## src/rtl/io_hex_display_if.sv

```systemverilog
// ---------------------------------------------------------------------------
// io_hex_display_if
// Write-side bus of the hex display driver.
//   wr_en   : one-cycle write strobe
//   wr_data : value to display (only the low bits are converted)
//   busy    : conversion in progress
//   done    : one-cycle pulse when the display register updates
// master = the memory-mapped port driving values in, slave = the display.
// ---------------------------------------------------------------------------
interface io_hex_display_if;
    logic        wr_en;
    logic [31:0] wr_data;
    logic        busy;
    logic        done;

    modport master (output wr_en, output wr_data, input busy, input done);
    modport slave  (input wr_en, input wr_data, output busy, output done);
endinterface

```

## src/rtl/io_hex_display.sv

```systemverilog
// ---------------------------------------------------------------------------
// io_hex_display
// Binary-to-decimal driver for six active-low seven-segment digits.
// A written value is converted by a double-dabble engine (one bit per
// cycle, always WIDTH cycles), latched into a display register and then
// encoded with leading-zero blanking and an overflow "dash" pattern.
// Ports:
//   clock       : single rising-edge clock
//   resetn      : asynchronous active-low reset
//   bus         : io_hex_display_if.slave (wr_en, wr_data, busy, done)
//   hex0..hex5  : segment codes, bit order gfedcba, hex0 = least significant
// ---------------------------------------------------------------------------
module io_hex_display #(
    parameter int WIDTH         = 20,
    parameter int DIGITS        = 6,
    parameter bit BLANK_LEADING = 1'b1
) (
    input  logic               clock,
    input  logic               resetn,
    io_hex_display_if.slave    bus,
    output logic [6:0]         hex0,
    output logic [6:0]         hex1,
    output logic [6:0]         hex2,
    output logic [6:0]         hex3,
    output logic [6:0]         hex4,
    output logic [6:0]         hex5
);
    localparam int CW  = $clog2(WIDTH + 1);
    localparam int BW  = 4 * DIGITS;
    localparam logic [6:0] SEG_BLANK = 7'b1111111;
    localparam logic [6:0] SEG_DASH  = 7'b0111111;

    typedef enum logic [1:0] {IDLE, SHIFT, LATCH} state_t;

    state_t           state_q, state_d;
    logic [WIDTH-1:0] bin_q, bin_d;
    logic [BW-1:0]    bcd_q, bcd_d;
    logic [CW-1:0]    cnt_q, cnt_d;
    logic             ovf_q, ovf_d;
    logic [WIDTH-1:0] pend_q, pend_d;
    logic             pend_valid_q, pend_valid_d;
    logic [BW-1:0]    disp_q, disp_d;
    logic             disp_ovf_q, disp_ovf_d;
    logic             done_q, done_d;

    logic [BW-1:0]    bcd_adj;
    logic             start_new;
    logic [WIDTH-1:0] start_val;
    logic [WIDTH-1:0] wr_val;

    assign wr_val = bus.wr_data[WIDTH-1:0];

    generate
        if (WIDTH < 32) begin : g_unused_hi
            logic unused_hi;
            assign unused_hi = ^bus.wr_data[31:WIDTH];
        end
    endgenerate

    // ---------------- state register (plus datapath flops) ----------------
    always_ff @(posedge clock or negedge resetn) begin
        if (!resetn) begin
            state_q      <= IDLE;
            bin_q        <= '0;
            bcd_q        <= '0;
            cnt_q        <= '0;
            ovf_q        <= 1'b0;
            pend_q       <= '0;
            pend_valid_q <= 1'b0;
            disp_q       <= '0;
            disp_ovf_q   <= 1'b0;
            done_q       <= 1'b0;
        end else begin
            state_q      <= state_d;
            bin_q        <= bin_d;
            bcd_q        <= bcd_d;
            cnt_q        <= cnt_d;
            ovf_q        <= ovf_d;
            pend_q       <= pend_d;
            pend_valid_q <= pend_valid_d;
            disp_q       <= disp_d;
            disp_ovf_q   <= disp_ovf_d;
            done_q       <= done_d;
        end
    end

    // ---------------- next-state logic ----------------
    always_comb begin
        state_d = state_q;
        unique case (state_q)
            IDLE:    if (bus.wr_en) state_d = SHIFT;
            // counter still holds 1 on the last shift; it reaches 0 with it
            SHIFT:   if (cnt_q == CW'(1)) state_d = LATCH;
            LATCH:   state_d = (bus.wr_en || pend_valid_q) ? SHIFT : IDLE;
            default: state_d = IDLE;
        endcase
    end

    // ---------------- outputs ----------------
    always_comb begin
        bus.busy = (state_q != IDLE);
        bus.done = done_q;
    end

    // Double-dabble correction: every nibble >= 5 gets +3 before the shift.
    genvar gi;
    generate
        for (gi = 0; gi < DIGITS; gi++) begin : g_adj
            assign bcd_adj[4*gi +: 4] = (bcd_q[4*gi +: 4] >= 4'd5)
                                      ? bcd_q[4*gi +: 4] + 4'd3
                                      : bcd_q[4*gi +: 4];
        end
    endgenerate

    // A fresh write in LATCH beats any older pending value.
    assign start_new = ((state_q == IDLE) && bus.wr_en) ||
                       ((state_q == LATCH) && (bus.wr_en || pend_valid_q));
    assign start_val = ((state_q == LATCH) && !bus.wr_en) ? pend_q : wr_val;

    // ---------------- datapath ----------------
    always_comb begin
        bin_d        = bin_q;
        bcd_d        = bcd_q;
        cnt_d        = cnt_q;
        ovf_d        = ovf_q;
        pend_d       = pend_q;
        pend_valid_d = pend_valid_q;
        disp_d       = disp_q;
        disp_ovf_d   = disp_ovf_q;
        done_d       = 1'b0;

        if (state_q == SHIFT) begin
            {bcd_d, bin_d} = {bcd_adj, bin_q} << 1;
            cnt_d          = cnt_q - CW'(1);
            if (bus.wr_en) begin
                pend_d       = wr_val;
                pend_valid_d = 1'b1;
            end
        end

        if (state_q == LATCH) begin
            disp_d       = bcd_q;
            disp_ovf_d   = ovf_q;
            done_d       = 1'b1;
            pend_valid_d = 1'b0;
        end

        if (start_new) begin
            bin_d = start_val;
            bcd_d = '0;
            cnt_d = CW'(WIDTH);
            ovf_d = (32'(start_val) > 32'd999999);
        end
    end

    // ---------------- segment encode ----------------
    function automatic logic [6:0] seg7(input logic [3:0] d);
        unique case (d)
            4'd0:    seg7 = 7'b1000000;
            4'd1:    seg7 = 7'b1111001;
            4'd2:    seg7 = 7'b0100100;
            4'd3:    seg7 = 7'b0110000;
            4'd4:    seg7 = 7'b0011001;
            4'd5:    seg7 = 7'b0010010;
            4'd6:    seg7 = 7'b0000010;
            4'd7:    seg7 = 7'b1111000;
            4'd8:    seg7 = 7'b0000000;
            4'd9:    seg7 = 7'b0010000;
            default: seg7 = SEG_BLANK;
        endcase
    endfunction

    logic [6:0]        seg [DIGITS];
    logic [DIGITS-1:0] lit;

    generate
        for (gi = 0; gi < DIGITS; gi++) begin : g_seg
            // digit is lit if it or any digit above it is non-zero
            assign lit[gi] = |disp_q[BW-1:4*gi];
            assign seg[gi] = disp_ovf_q ? SEG_DASH :
                             (!BLANK_LEADING || gi == 0 || lit[gi])
                                 ? seg7(disp_q[4*gi +: 4]) : SEG_BLANK;
        end
    endgenerate

    assign hex0 = seg[0];
    assign hex1 = seg[1];
    assign hex2 = seg[2];
    assign hex3 = seg[3];
    assign hex4 = seg[4];
    assign hex5 = seg[5];
endmodule
```

## src/flat_wrapper.sv

```systemverilog
// flat-port wrapper written by rule: the top's interface ports become plain ports
module io_hex_display_flat 
#(
    parameter int WIDTH         = 20,
    parameter int DIGITS        = 6,
    parameter bit BLANK_LEADING = 1'b1
)
  (clock, resetn, hex0, hex1, hex2, hex3, hex4, hex5, bus_wr_en, bus_wr_data, bus_busy, bus_done);
  io_hex_display_if bus_i ();
  input  logic clock;
  input  logic resetn;
  output logic [6:0] hex0;
  output logic [6:0] hex1;
  output logic [6:0] hex2;
  output logic [6:0] hex3;
  output logic [6:0] hex4;
  output logic [6:0] hex5;
  input wire logic [$bits(bus_i.wr_en)-1:0] bus_wr_en;
  input wire logic [$bits(bus_i.wr_data)-1:0] bus_wr_data;
  output wire logic [$bits(bus_i.busy)-1:0] bus_busy;
  output wire logic [$bits(bus_i.done)-1:0] bus_done;
  assign bus_i.wr_en = bus_wr_en;
  assign bus_i.wr_data = bus_wr_data;
  assign bus_busy = bus_i.busy;
  assign bus_done = bus_i.done;
  io_hex_display #(.WIDTH(WIDTH), .DIGITS(DIGITS), .BLANK_LEADING(BLANK_LEADING)) u_core (.clock(clock), .resetn(resetn), .bus(bus_i), .hex0(hex0), .hex1(hex1), .hex2(hex2), .hex3(hex3), .hex4(hex4), .hex5(hex5));
endmodule
```

## config.mk

```make
export PLATFORM = asap7
export DESIGN_NAME = io_hex_display_flat
export DESIGN_NICKNAME = d
export VERILOG_FILES = /design/src/rtl/io_hex_display_if.sv /design/src/rtl/io_hex_display.sv /design/src/flat_wrapper.sv
export SDC_FILE = /design/constraint.sdc
export NUM_CORES = 1
export LEC_CHECK = 0
export BUFFER_PORTS_ARGS = -buffer_cell BUFx2_ASAP7_75t_R
export CAP_MARGIN = 20
export CELL_PAD_IN_SITES_DETAIL_PLACEMENT = 1
export CELL_PAD_IN_SITES_GLOBAL_PLACEMENT = 1
export CORE_ASPECT_RATIO = 0.75
export CORE_MARGIN = 3
export CORE_UTILIZATION = 35
export CORNER = WC
export DETAILED_ROUTE_END_ITERATION = 6
export PLACE_DENSITY = 0.69
export SETUP_SLACK_MARGIN = 5.0
export SYNTH_ARGS = -nofsm -noshare
export SYNTH_HDL_FRONTEND = slang
export SYNTH_SLANG_ARGS = --single-unit
```

## constraint.sdc

```tcl
# times in ps, capacitances in fF
create_clock -name clock -period 645 [get_ports clock]
set_clock_uncertainty 15 [all_clocks]
set_input_delay 161.25 -clock clock [delete_from_list [all_inputs] [get_ports clock]]
set_output_delay 161.25 -clock clock [all_outputs]
set_load 0.5 [all_outputs]
```

* Word level (Yosys, flattened, before mapping)
Memory sizes are Yosys's and may differ from the RTL's.
Cells that the tools add are included.
** Word-level totals
- Memories :: 6
- Output and inout port bits :: 44
- Register bits :: 99
- Memory bits (read-only) :: 672
** Operators by class
- Add/subtract/negate cells :: 7
- Reduce and logical (&&, ||, !) cells :: 19
- Equality and inequality tests :: 5
- Order comparisons :: 7
- Multiplexer cells :: 32
** Memory list
- (name not given) :: words 16, bits a word 7, rd ports 1, clocked after memory_dff 0, wr ports 0, line io_hex_display.sv:158 : unique case (d)
- (name not given) :: words 16, bits a word 7, rd ports 1, clocked after memory_dff 0, wr ports 0, line io_hex_display.sv:158
- (name not given) :: words 16, bits a word 7, rd ports 1, clocked after memory_dff 0, wr ports 0, line io_hex_display.sv:158
- (name not given) :: words 16, bits a word 7, rd ports 1, clocked after memory_dff 0, wr ports 0, line io_hex_display.sv:158
- (name not given) :: words 16, bits a word 7, rd ports 1, clocked after memory_dff 0, wr ports 0, line io_hex_display.sv:158
- (name not given) :: words 16, bits a word 7, rd ports 1, clocked after memory_dff 0, wr ports 0, line io_hex_display.sv:158
** Operators with widths (count)
- $mux W7 :: 11
- $mux W20 :: 3
- $mux W24 :: 2
- $ge A4 B3 Y1 const B :: 6
- $add A4 B2 Y4 const B :: 5
- $gt A20 B20 Y1 const B :: 1
- $mux W4 :: 5
- $reduce_or A20 Y1 :: 1
- $reduce_or A16 Y1 :: 1
- $reduce_or A12 Y1 :: 1
- $mux W5 :: 2
- $reduce_bool A2 Y1 :: 4
- $reduce_or A8 Y1 :: 1
- $pmux W2 S3 :: 1
- $reduce_and A2 Y1 :: 3
- $eq A5 B1 Y1 const B :: 1
- $mux W1 :: 5
- $sub A5 B1 Y5 const B :: 1
- $mux W2 :: 2
- $reduce_or A4 Y1 :: 1
- $add A3 B2 Y3 const B :: 1
- $logic_and A1 B1 Y1 :: 3
- $mux W3 :: 1
- $eq A2 B1 Y1 const B :: 1
- other kinds (6) :: 7

* Logic depth before layout (Yosys ltp)
Gate-level depths: netlist of run 1.
- Depth after elaboration :: 4
- Gate-level depth with buffers :: 7
- Depth with buffers taken out :: 5

* Worst setup path before layout of run 1
No wires, ideal clock.
- Path kind :: flip-flop to output port
- Start :: reg u_core.disp_q[16]
- End :: out hex1[2]
- Setup slack :: 122.1 ps
- Data required time :: 468.8 ps
- Stages on the path, launching flop included :: 6
- Buffers on the path :: 0
- Arrival time :: 346.7 ps
- Cell sequence :: DFFASRHQNx1 -> AND3x1 -> AND5x1 -> AND4x1 -> AO21x2 -> OR2x2
** Between the ends
- Word-level cells in the longest chain between the ends :: 3
** Ends and longest elaborated chain
- start: declaration :: line io_hex_display.sv:42 : logic [BW-1:0] disp_q, disp_d;
- start signal: assignment :: line io_hex_display.sv:81 : disp_q <= disp_d;
- $reduce_or A20 Y1 :: line io_hex_display.sv:179 : assign lit[gi] = |disp_q[BW-1:4*gi];
- $mux W7 :: line io_hex_display.sv:182 : ? seg7(disp_q[4*gi +: 4]) : SEG_BLANK;
- $mux W7 :: line io_hex_display.sv:180 : assign seg[gi] = disp_ovf_q ? SEG_DASH :
- end: declaration :: line flat_wrapper.sv:13 : output logic [6:0] hex1;
Every way passes these cells.

* Worst setup path after layout of run 1
- Start :: reg u_core.disp_q[22]
- End :: out hex1[2]
Same word-level chain as after synthesis.

==> impl_metrics.env, run 1 <==
export IMPL_drv_cap=0
export IMPL_period_share_pct=98.87
export IMPL_first_iter_violations=222
export IMPL_grt_max_degree=57
export IMPL_synth_seq_cells=99
export IMPL_grt_use_total_pct=5.002
export IMPL_dp_hpwl_um=1525
export IMPL_synth_area_leaders="DFFASRHQNx1 42%, AO21x1 11%, OA21x2 5.0%, NOR2x1 4.9%, NAND2x1 4.5%"
export IMPL_cp_arrival_ps=461
export IMPL_core_area_sq_um=250.0
export IMPL_ys_warn_count=1
export IMPL_root_buffer="BUFx4"
export IMPL_start_kind="flip-flop"
export IMPL_cts_htree_levels=3
export IMPL_wirelength_m2_um=855
export IMPL_cts_tree="built"
export IMPL_syn_cell_area_sq_um=90.38
export IMPL_area_growth_syn_to_layout_pct=12.44
export IMPL_end_kind="primary output"
export IMPL_synth_most_common_cell="AO21x1"
export IMPL_ys_seq_area_share_pct=41.52
export IMPL_synth_ff_type="DFFASRHQNx1"
export IMPL_postLayoutCoreUtil_pct=40.64
export IMPL_dr_pass1_iters=5
export IMPL_grt_pass1_wl_um=3230
export IMPL_holdBufCountCts=0
export IMPL_path_clk_slew_ps=46
export IMPL_nFillCells=1537
export IMPL_ir_drop_mv=2.008
export IMPL_async_reset_ff_share_pct=100.0
export IMPL_gp_congestion=0.5509
export IMPL_route_m3_wl_um=1001
export IMPL_register_area_sq_um=37.53
export IMPL_worstSetupPathType="reg2out"
export IMPL_cts_path_max_buffers=2
export IMPL_die_h_um=19.92
export IMPL_rsz0062_at_grt="true"
export IMPL_power_frac_comb_pct=57.4
export IMPL_dp_slack_ps=78.37
export IMPL_worstMarginPinSlew_ps=266.7
export IMPL_synth_avg_cell_area_sq_um=0.1359
export IMPL_placed_area_sq_um=99.32
export IMPL_fmax_mhz=1568
export IMPL_start_util_pct=36.15
export IMPL_grt_pass1_vias=6072
export IMPL_antenna_cells=0
export IMPL_netlist_top_cells_count="113 x AO21x1, 99 x DFFASRHQNx1, 51 x NOR2x1, 49 x INVx1, 48 x BUFx2"
export IMPL_intPower_w=0.0005304
export IMPL_drive_gt1_share_pct=27.94
export IMPL_num_vias=6497
export IMPL_synth_top_area_share_pct=41.52
export IMPL_synth_cell_type_count=36
export IMPL_die_area_sq_um=489.0
export IMPL_avgViaCountPerCell=7.147
export IMPL_crit_required_ps=469
export IMPL_max_slew_margin_pct=16.67
export IMPL_setup_viol=0
export IMPL_ios=79
export IMPL_yosys_area_top_type="DFFASRHQNx1"
export IMPL_multi_input_area_sq_um=45.81
export IMPL_port_buffers=66
export IMPL_syn_inst=665
export IMPL_power_switching_w=0.0003583
export IMPL_swShare_pct=40.27
export IMPL_wl_per_cell_um=2.262
export IMPL_clock_latency_ps=99
export IMPL_power_density_nw_per_um2=8754
export IMPL_fin_crit_ps=637.7
export IMPL_finalHoldViolCount=0
export IMPL_hp_class="reg2reg"
export IMPL_die_w_um=24.56
export IMPL_timing_final_ws_setup_ps=7.290
export IMPL_gr_total_overflow=0
export IMPL_power_leakage_nw=906.9
export IMPL_drc=0
export IMPL_cts_inserted_buffers=9
export IMPL_finalNetCount=840
export IMPL_wirelength_um=2056
export IMPL_p_seq_share_pct=34.5
export IMPL_dr_wl_m4_um=144
export IMPL_clkSinkCount=99
export IMPL_crit_fanout=6
export IMPL_dp_cells=888
export IMPL_final_area_sq_um=101.6
export IMPL_status="finished clean"
export IMPL_final_antenna_net_count=0
export IMPL_rows=50
export IMPL_stdcell_count=909
export IMPL_drv_slew=0
export IMPL_p_clk_share_pct=8.2
[registers in the layout, indices dropped and copies added, names as in the netlist]
| register | flops |
|---|---|
| u_core.state_q | 2 |
| u_core.cnt_q | 5 |
| u_core.bus.done | 1 |
| u_core.disp_q | 24 |
| u_core.disp_ovf_q | 1 |
| u_core.bcd_q | 24 |
| u_core.pend_q | 20 |
| u_core.ovf_q | 1 |
| u_core.pend_valid_q | 1 |
| u_core.bin_q | 20 |
[stage by stage]
step	setup TNS (ps)	power [W]	hold slack, ps
2_1_floorplan	0	0.0007178	68.66
3_3_place_gp	0	0.0008025	71.82
3_5_place_dp	0	0.0008159	73.71
4_1_cts	0	0.0008937	67.26
5_1_grt	-66.88	0.0009327	64.78
6_report	0	0.0008896	66.34
[placed cells by master, fill, tap and decap left out, drive strengths merged, types with 3 or more instances in the layout]
cell	netlist	final
MAJ	4	4
NAND2	46	46
OAI21	18	18
AND5	5	5
BUF	63	103
XNOR2	9	9
XOR2	11	11
AO32	6	6
AND4	7	7
AO21	114	114
AO221	3	3
AOI21	9	9
AND2	17	17
OR2	10	10
DFFASRHQN	99	99
TIEHI	1	99
OAI22	26	26
AND3	22	22
OR3	26	26
NOR2	51	51
OA211	9	9
OA22	4	4
OR4	4	4
OA21	44	44
INV	51	57
[power groups by stage]
stage	clock network, W	registers (W)	logic, W
2_1_floorplan	0	0.000276	0.000442
3_3_place_gp	0	0.000313	0.000490
3_5_place_dp	0	0.000316	0.000500
4_1_cts	0.0000740	0.000306	0.000513
5_1_grt	0.0000781	0.000313	0.000542
6_report	0.0000728	0.000306	0.000510
[area by class of cell]
class                      count  area share, %
tap                          100          2.869
tie                           99          4.261
clock buffer                   9         0.9039
sequential                    99          36.93
inverter                      51          2.267
timing repair buffer          94          7.188
multi-input combinational    451          45.08
clock inverter                 6         0.5022
[what timing repair did]
action                                 4_1_cts  5_1_grt
gates cloned                                 0        0
resized for setup                            4       10
setup endpoints to repair                   22       19
endpoints found under the hold margin        0        0
setup buffers                                5        1
pin swaps                                    2        7
[cell families after synthesis]
group / synth area share (%)
xor+xnor: 3.549
fa+ha+maj: 0.5807
other cells: 0.04839
buf+inv: 7.969
compound gates: 27.49
flops: 41.52
simple gates: 18.84
[worst paths after layout]
check / from / endpoint / slack [ps] / depth (start not counted)
worst max-delay path: u_core.disp_q[22]$_DFFE_PN0P_ / hex1[2] / 7 / 6
worst min-delay path: u_core.bin_q[19]$_DFFE_PN0P_ / u_core.bcd_q[0]$_DFFE_PN0P_ / 66 / 1
worst max register to register: u_core.state_q[1]$_DFFE_PN0P_ / u_core.disp_q[8]$_DFFE_PN0P_ / 102 / 5
worst min register to register: u_core.bin_q[19]$_DFFE_PN0P_ / u_core.bcd_q[0]$_DFFE_PN0P_ / 66 / 1
max in group asynchronous: resetn / u_core.pend_q[16]$_DFFE_PN0P_ / 360 / 2
min in group asynchronous: resetn / u_core.disp_q[5]$_DFFE_PN0P_ / 73 / 1
[worst max-delay path, stage by stage, from the launching register on]
cell and delay, ps:
DFFASRHQNx1 95, AND2x2 41, AND5x2 74, AND4x1 52, AO21x2 43, OR2x2 33
BUFx3 23
[routing by layer]
metal,up-vias,part of all wire [%],GRT usage [%]
M7,-,0,0
M6,0,0,0
M5,4,2.6,1.037
M4,60,7.0,1.485
M3,275,49,10.02
M2,3701,42,11.64
M1,2457,-,-
(Power assumes the default switching activity.)
==> inputs of run 2 (changes only) <==
CELL_PAD_IN_SITES_DETAIL_PLACEMENT = not set   (was 1)
CELL_PAD_IN_SITES_GLOBAL_PLACEMENT = not set   (was 1)
CORE_UTILIZATION = 49   (was 35)
PLACE_DENSITY = 0.75   (was 0.69)
==> run 2 against run 1 <==
Maximum frequency is 1.1% higher. First-iteration DRC count is 27% lower. Critical path depth stayed put. Final cell count is 1.8% lower. Die area is 21% lower. Sequential power hardly changed. Core utilization is 17 points higher. Register-to-register slack better by 23 ps. Hold slack better by 4.2 ps. Sequential cell count stayed put. Via count is 2.1% higher. Critical endpoint unchanged.
==> impl_metrics.env, run 2 (synthesized netlist as in run 1, its figures left out) <==
export IMPL_finalHoldViolCount=0
export IMPL_min_from="u_core.bin_q[19]$_DFFE_PN0P_"
export IMPL_r2r_slack_ps=125
export IMPL_crit_family="simple AND/OR/NAND/NOR gates"
export IMPL_status="finished clean"
export IMPL_die_w_um=21.68
export IMPL_reg2regPathDepth=5
export IMPL_cp_arrival_ps=455
export IMPL_drc=0
export IMPL_ir_drop_mv=3.543
export IMPL_power_switching_w=0.0003519
export IMPL_period_share_pct=97.80
export IMPL_first_iter_violations=161
export IMPL_multi_input_area_sq_um=45.81
export IMPL_use_m2_pct=12.61
export IMPL_die_area_sq_um=385.1
export IMPL_cts_inserted_buffers=9
export IMPL_rsz0062_at_grt="true"
export IMPL_port_buffers=66
export IMPL_clock_latency_ps=99
export IMPL_cts_htree_levels=3
export IMPL_p_seq_share_pct=34.4
export IMPL_holdPathStages=1
export IMPL_drv_cap=0
export IMPL_grt_pass1_vias=5865
export IMPL_timing_critical_path_buf_inv=1
export IMPL_worstSetupPathType="reg2out"
export IMPL_hp_class="reg2reg"
export IMPL_crit_required_ps=469
export IMPL_crit_path_max_incr_delay_ps=96
export IMPL_avgViaCountPerCell=7.430
export IMPL_cts_tree="built"
export IMPL_r2r_start="u_core.state_q[1]$_DFFE_PN0P_"
export IMPL_hold_end="u_core.bcd_q[0]$_DFFE_PN0P_"
export IMPL_crit_path_cell_trace="AND3x2 > AND5x2 > AND4x1 > AO21x2 > OR2x2 > BUFx3"
export IMPL_power_leakage_nw=908.1
export IMPL_power_frac_comb_pct=57.0
export IMPL_setup_viol=0
export IMPL_dp_hpwl_um=1379
export IMPL_drv_slew=0
export IMPL_worstMarginPinSlew_ps=276.8
export IMPL_crit_slowest_cell="DFFASRHQNx1"
export IMPL_ios=79
export IMPL_cts_path_max_buffers=2
export IMPL_p_clk_share_pct=8.6
export IMPL_gp_congestion=0.5539
export IMPL_wl_per_cell_um=2.086
export IMPL_rows=42
export IMPL_layout_common_cells="112 x AO21x1, 99 x DFFASRHQNx1, 99 x TIEHIx1, 77 x BUFx2, 51 x NOR2x1"
export IMPL_power_density_nw_per_um2=8810
export IMPL_area_growth_syn_to_layout_pct=12.00
export IMPL_core_area_sq_um=177.0
export IMPL_root_buffer="BUFx4"
export IMPL_dp_slack_ps=79.03
export IMPL_grt_use_total_pct=5.685
export IMPL_use_m4_pct=2.098
export IMPL_path_clk_slew_ps=42
export IMPL_crit_fanout=6
export IMPL_dr_pass1_iters=6
export IMPL_drive_gt1_share_pct=27.81
export IMPL_register_area_sq_um=37.53
export IMPL_fin_crit_ps=630.8
export IMPL_num_vias=6635
export IMPL_reg_largest_list="u_core.bcd_q (24), u_core.disp_q (24)"
export IMPL_finalNetCount=840
export IMPL_layout_commonest_cell="AO21x1"
export IMPL_start_kind="flip-flop"
export IMPL_gr_total_overflow=0
export IMPL_grt_max_degree=68
export IMPL_die_h_um=17.76
export IMPL_grt_pass1_wl_um=2947
export IMPL_antenna_cells=0
export IMPL_swShare_pct=39.46
export IMPL_final_antenna_net_count=0
export IMPL_timing_rr_end="u_core.disp_q[23]$_DFFE_PN0P_"
export IMPL_timing_final_ws_setup_ps=14.20
export IMPL_end_kind="primary output"
export IMPL_busiest_layer="M2"
export IMPL_nFillCells=942
export IMPL_clkSinkCount=99
export IMPL_max_slew_margin_pct=13.49
export IMPL_start_util_pct=51.07
export IMPL_intPower_w=0.0005390
export IMPL_wirelength_um=1863
export IMPL_holdBufCountCts=0
export IMPL_hold_ws_ps=70.53
export IMPL_fmax_mhz=1585
export IMPL_m3_usage_pct=10.92
==> run 2: cell types whose count changed in the layout (fill, tap and decap cells not counted), sizes merged <==
cell  previous run  this run
BUF            103       105
INV             57        55
==> run 2: timing repair <==
action	CTS	global route
gates resized for setup	3	14
setup buffers	3	4
pin swaps	2	7
setup endpoints to repair	18	17
==> run 2: cell type report <==
class	instances	share of cell area [%]
Timing Repair Buffer	94	7.144
Sequential cell	99	37.07
Tap cell	84	2.420
Clock inverter	4	0.2881
Multi-Input combinational cell	451	45.25
Clock buffer	11	1.282
Tie cell	99	4.278
Inverter	51	2.261
==> run 2: worst register-to-register path: stages (launching register included) <==
cell,delay [ps]
DFFASRHQNx1,140
INVx3,48
NAND2x1,76
INVx2,120
NAND2x1,53
OA21x2,40
==> run 2: how the worst max path moves through the flow <==
stage / start / to / slack [ps] / cells past startpoint
6_report: u_core.disp_q[18]$_DFFE_PN0P_ / hex1[2] / 14 / 6
5_1_grt: u_core.disp_q[18]$_DFFE_PN0P_ / hex1[2] / -6 / 6
4_1_cts: u_core.disp_q[19]$_DFFE_PN0P_ / hex1[2] / 6 / 6
3_5_place_dp: u_core.disp_q[13]$_DFFE_PN0P_ / hex2[2] / 79 / 6
3_3_place_gp: u_core.disp_q[13]$_DFFE_PN0P_ / hex2[0] / 86 / 6
2_1_floorplan: u_core.disp_q[16]$_DFFE_PN0P_ / hex1[2] / 122 / 5
==> run 2: power groups by stage <==
stage | sequential, W | combinational (W) | clock [W]
3_5_place_dp | 0.000315 | 0.000493 | 0
4_1_cts | 0.000308 | 0.000501 | 0.0000777
5_1_grt | 0.000312 | 0.000538 | 0.0000822
2_1_floorplan | 0.000276 | 0.000442 | 0
3_3_place_gp | 0.000312 | 0.000484 | 0
6_report | 0.000307 | 0.000508 | 0.0000768
==> run 2: metal layers <==
metal,vias to the layer above,wire length (um),share of wire (%)
M5,0,91,4.9
M2,3655,659,35
M3,426,906,49
M7,-,0,0
M4,97,206,11
M6,0,0,0
M1,2457,-,-
==> run 2: through the flow <==
| step | std cells | utilization [%] | setup TNS, ps | total power, W | instance area (sq um) |
|---|---|---|---|---|---|
| floorplan | 763 | - | 0 | 0.0007178 | 94.67 |
| detailed placement | 871 | 55.74 | 0 | 0.0008080 | 98.65 |
| finish | 893 | 57.20 | 0 | 0.0008918 | 101.2 |
| global route | 893 | 57.20 | -26.18 | 0.0009320 | 101.2 |
| CTS | 889 | 56.88 | 0 | 0.0008870 | 100.7 |
| global placement | 871 | 55.74 | 0 | 0.0007956 | 98.65 |
==> inputs of run 3 (changes only) <==
CORE_UTILIZATION = 60   (was 49)
PLACE_DENSITY = 0.88   (was 0.75)
==> run 3 against run 2 <==
Global-route usage up 0.91 points. Combinational power about the same. Non-clock buffer count up 4. Final cell count down 0.34%. Hold slack better by 4.5 ps. Sequential cell count unchanged. Register-to-register slack worse by 60 ps. Critical path depth unchanged. Wire length up 0.38%. Sequential power about the same.
==> impl_metrics.env, run 3 (synthesized netlist as in run 1, its figures left out) <==
export IMPL_drv_cap=0
export IMPL_period_share_pct=97.85
export IMPL_wirelength_um=1870
export IMPL_gp_congestion=0.5346
export IMPL_setup_viol=0
export IMPL_cts_path_max_buffers=2
export IMPL_cp_arrival_ps=455
export IMPL_cts_htree_levels=3
export IMPL_fin_crit_ps=631.2
export IMPL_crit_required_ps=469
export IMPL_final_antenna_net_count=0
export IMPL_reg_largest_list="u_core.bcd_q (24), u_core.disp_q (24)"
export IMPL_wl_per_cell_um=2.101
export IMPL_nFillCells=736
export IMPL_clkSinkCount=99
export IMPL_worstSetupPathType="reg2out"
export IMPL_path_clk_slew_ps=41
export IMPL_drc=0
export IMPL_dr_pass1_iters=5
export IMPL_rsz0062_at_grt="true"
export IMPL_clock_latency_ps=96
export IMPL_area_growth_syn_to_layout_pct=12.29
export IMPL_layout_common_cells="112 x AO21x1, 99 x DFFASRHQNx1, 99 x TIEHIx1, 86 x BUFx2, 51 x NOR2x1"
export IMPL_drive_gt1_share_pct=28.13
export IMPL_crit_start="u_core.disp_q[16]$_DFFE_PN0P_"
export IMPL_hold_ws_ps=75.04
export IMPL_hp_class="reg2reg"
export IMPL_reg2regPathDepth=5
export IMPL_power_density_nw_per_um2=8909
export IMPL_multi_input_area_sq_um=45.81
export IMPL_postLayoutCoreUtil_pct=69.92
export IMPL_worstMarginPinSlew_ps=257.9
export IMPL_gr_total_overflow=0
export IMPL_finalNetCount=844
export IMPL_register_area_sq_um=37.53
export IMPL_finalHoldViolCount=0
export IMPL_grt_pass1_wl_um=2999
export IMPL_die_area_sq_um=335.4
export IMPL_start_kind="flip-flop"
export IMPL_status="finished clean"
export IMPL_cts_tree="built"
export IMPL_dp_hpwl_um=1393
export IMPL_layout_commonest_cell="AO21x1"
export IMPL_r2r_slack_ps=65
export IMPL_antenna_cells=0
export IMPL_end_kind="primary output"
export IMPL_power_leakage_nw=917.1
export IMPL_avgViaCountPerCell=7.527
export IMPL_port_buffers=66
export IMPL_grt_use_total_pct=6.593
export IMPL_dp_cells=866
export IMPL_core_area_sq_um=145.2
export IMPL_timing_final_ws_setup_ps=13.84
export IMPL_stdcell_count=890
export IMPL_r2r_start="u_core.state_q[1]$_DFFE_PN0P_"
export IMPL_max_slew_margin_pct=19.40
export IMPL_num_vias=6699
export IMPL_crit_end="hex1[5]"
export IMPL_root_buffer="BUFx4"
export IMPL_rows=38
export IMPL_grt_max_degree=66
export IMPL_grt_pass1_vias=6055
export IMPL_drv_slew=0
export IMPL_finalPower_w=0.0009042
export IMPL_timing_rr_end="u_core.bin_q[9]$_DFFE_PN0P_"
export IMPL_holdPathStages=1
export IMPL_die_h_um=16.63
export IMPL_crit_fanout=6
export IMPL_start_util_pct=62.26
export IMPL_fmax_mhz=1584
export IMPL_die_w_um=20.17
export IMPL_cts_inserted_buffers=9
export IMPL_ir_drop_mv=2.907
export IMPL_dp_slack_ps=73.92
export IMPL_ios=79
export IMPL_first_iter_violations=242
-- run 3: cell count changes in the layout (fill, tap and decap cells not counted), sizes merged --
| cell | delta |
|---|---|
| BUF | +7 |
| INV | -2 |
-- run 3: routing by layer --
layer	global-route usage, %	vias to the layer above	share of wire, %	routed length, um
M7	0	-	0	0
M6	0	0	0.053	1
M5	2.126	4	4.3	80
M4	1.994	76	12	224
M3	13.31	505	51	955
M2	14.61	3648	32	607
M1	-	2466	-	-
-- run 3: cell type report --
type                       instances  area share [%]
clock buffer                      14           1.796
multi-input combinational        451           45.14
tie                               99           4.267
clock inverter                     2          0.1724
tap                               76           2.184
inverter                          51           2.241
sequential                        99           36.98
timing repair buffer              98           7.226
-- run 3: worst min-delay path by stage --
stage / from / endpoint
5_1_grt: bus_wr_data[2] / u_core.pend_q[2]$_DFFE_PN0P_
2_1_floorplan: u_core.bin_q[8]$_DFFE_PN0P_ / u_core.bin_q[9]$_DFFE_PN0P_
3_3_place_gp: u_core.bin_q[8]$_DFFE_PN0P_ / u_core.bin_q[9]$_DFFE_PN0P_
6_report: u_core.bin_q[19]$_DFFE_PN0P_ / u_core.bcd_q[0]$_DFFE_PN0P_
3_5_place_dp: u_core.bin_q[8]$_DFFE_PN0P_ / u_core.bin_q[9]$_DFFE_PN0P_
4_1_cts: u_core.bin_q[8]$_DFFE_PN0P_ / u_core.bin_q[9]$_DFFE_PN0P_
-- run 3: repair_timing --
action,4_1_cts,5_1_grt
endpoints found under the setup margin,18,14
hold buffers,0,0
endpoints found under the hold margin,0,0
pin swaps,1,8
setup buffers,3,5
resized for setup,4,6
-- run 3: metrics by stage --
stage	TNS [ps]	instance area [sq um]
after floorplan	0	94.67
after global placement	0	98.59
after detailed placement	0	98.59
after CTS	0	101.0
after global routing	-14.67	101.5
final	0	101.5
-- run 3: report_power, final --
group | internal [W] | switching [W]
Combinational | 0.000281 | 0.000225
Sequential | 0.000224 | 0.0000841
Clock | 0.0000424 | 0.0000462
-- run 3: worst max-delay path: stages (launching register included) --
cell	delay, ps
DFFASRHQNx1	97
AND3x2	53
AND5x2	60
AND4x1	50
AO21x2	42
AO21x1	29
BUFx3	26
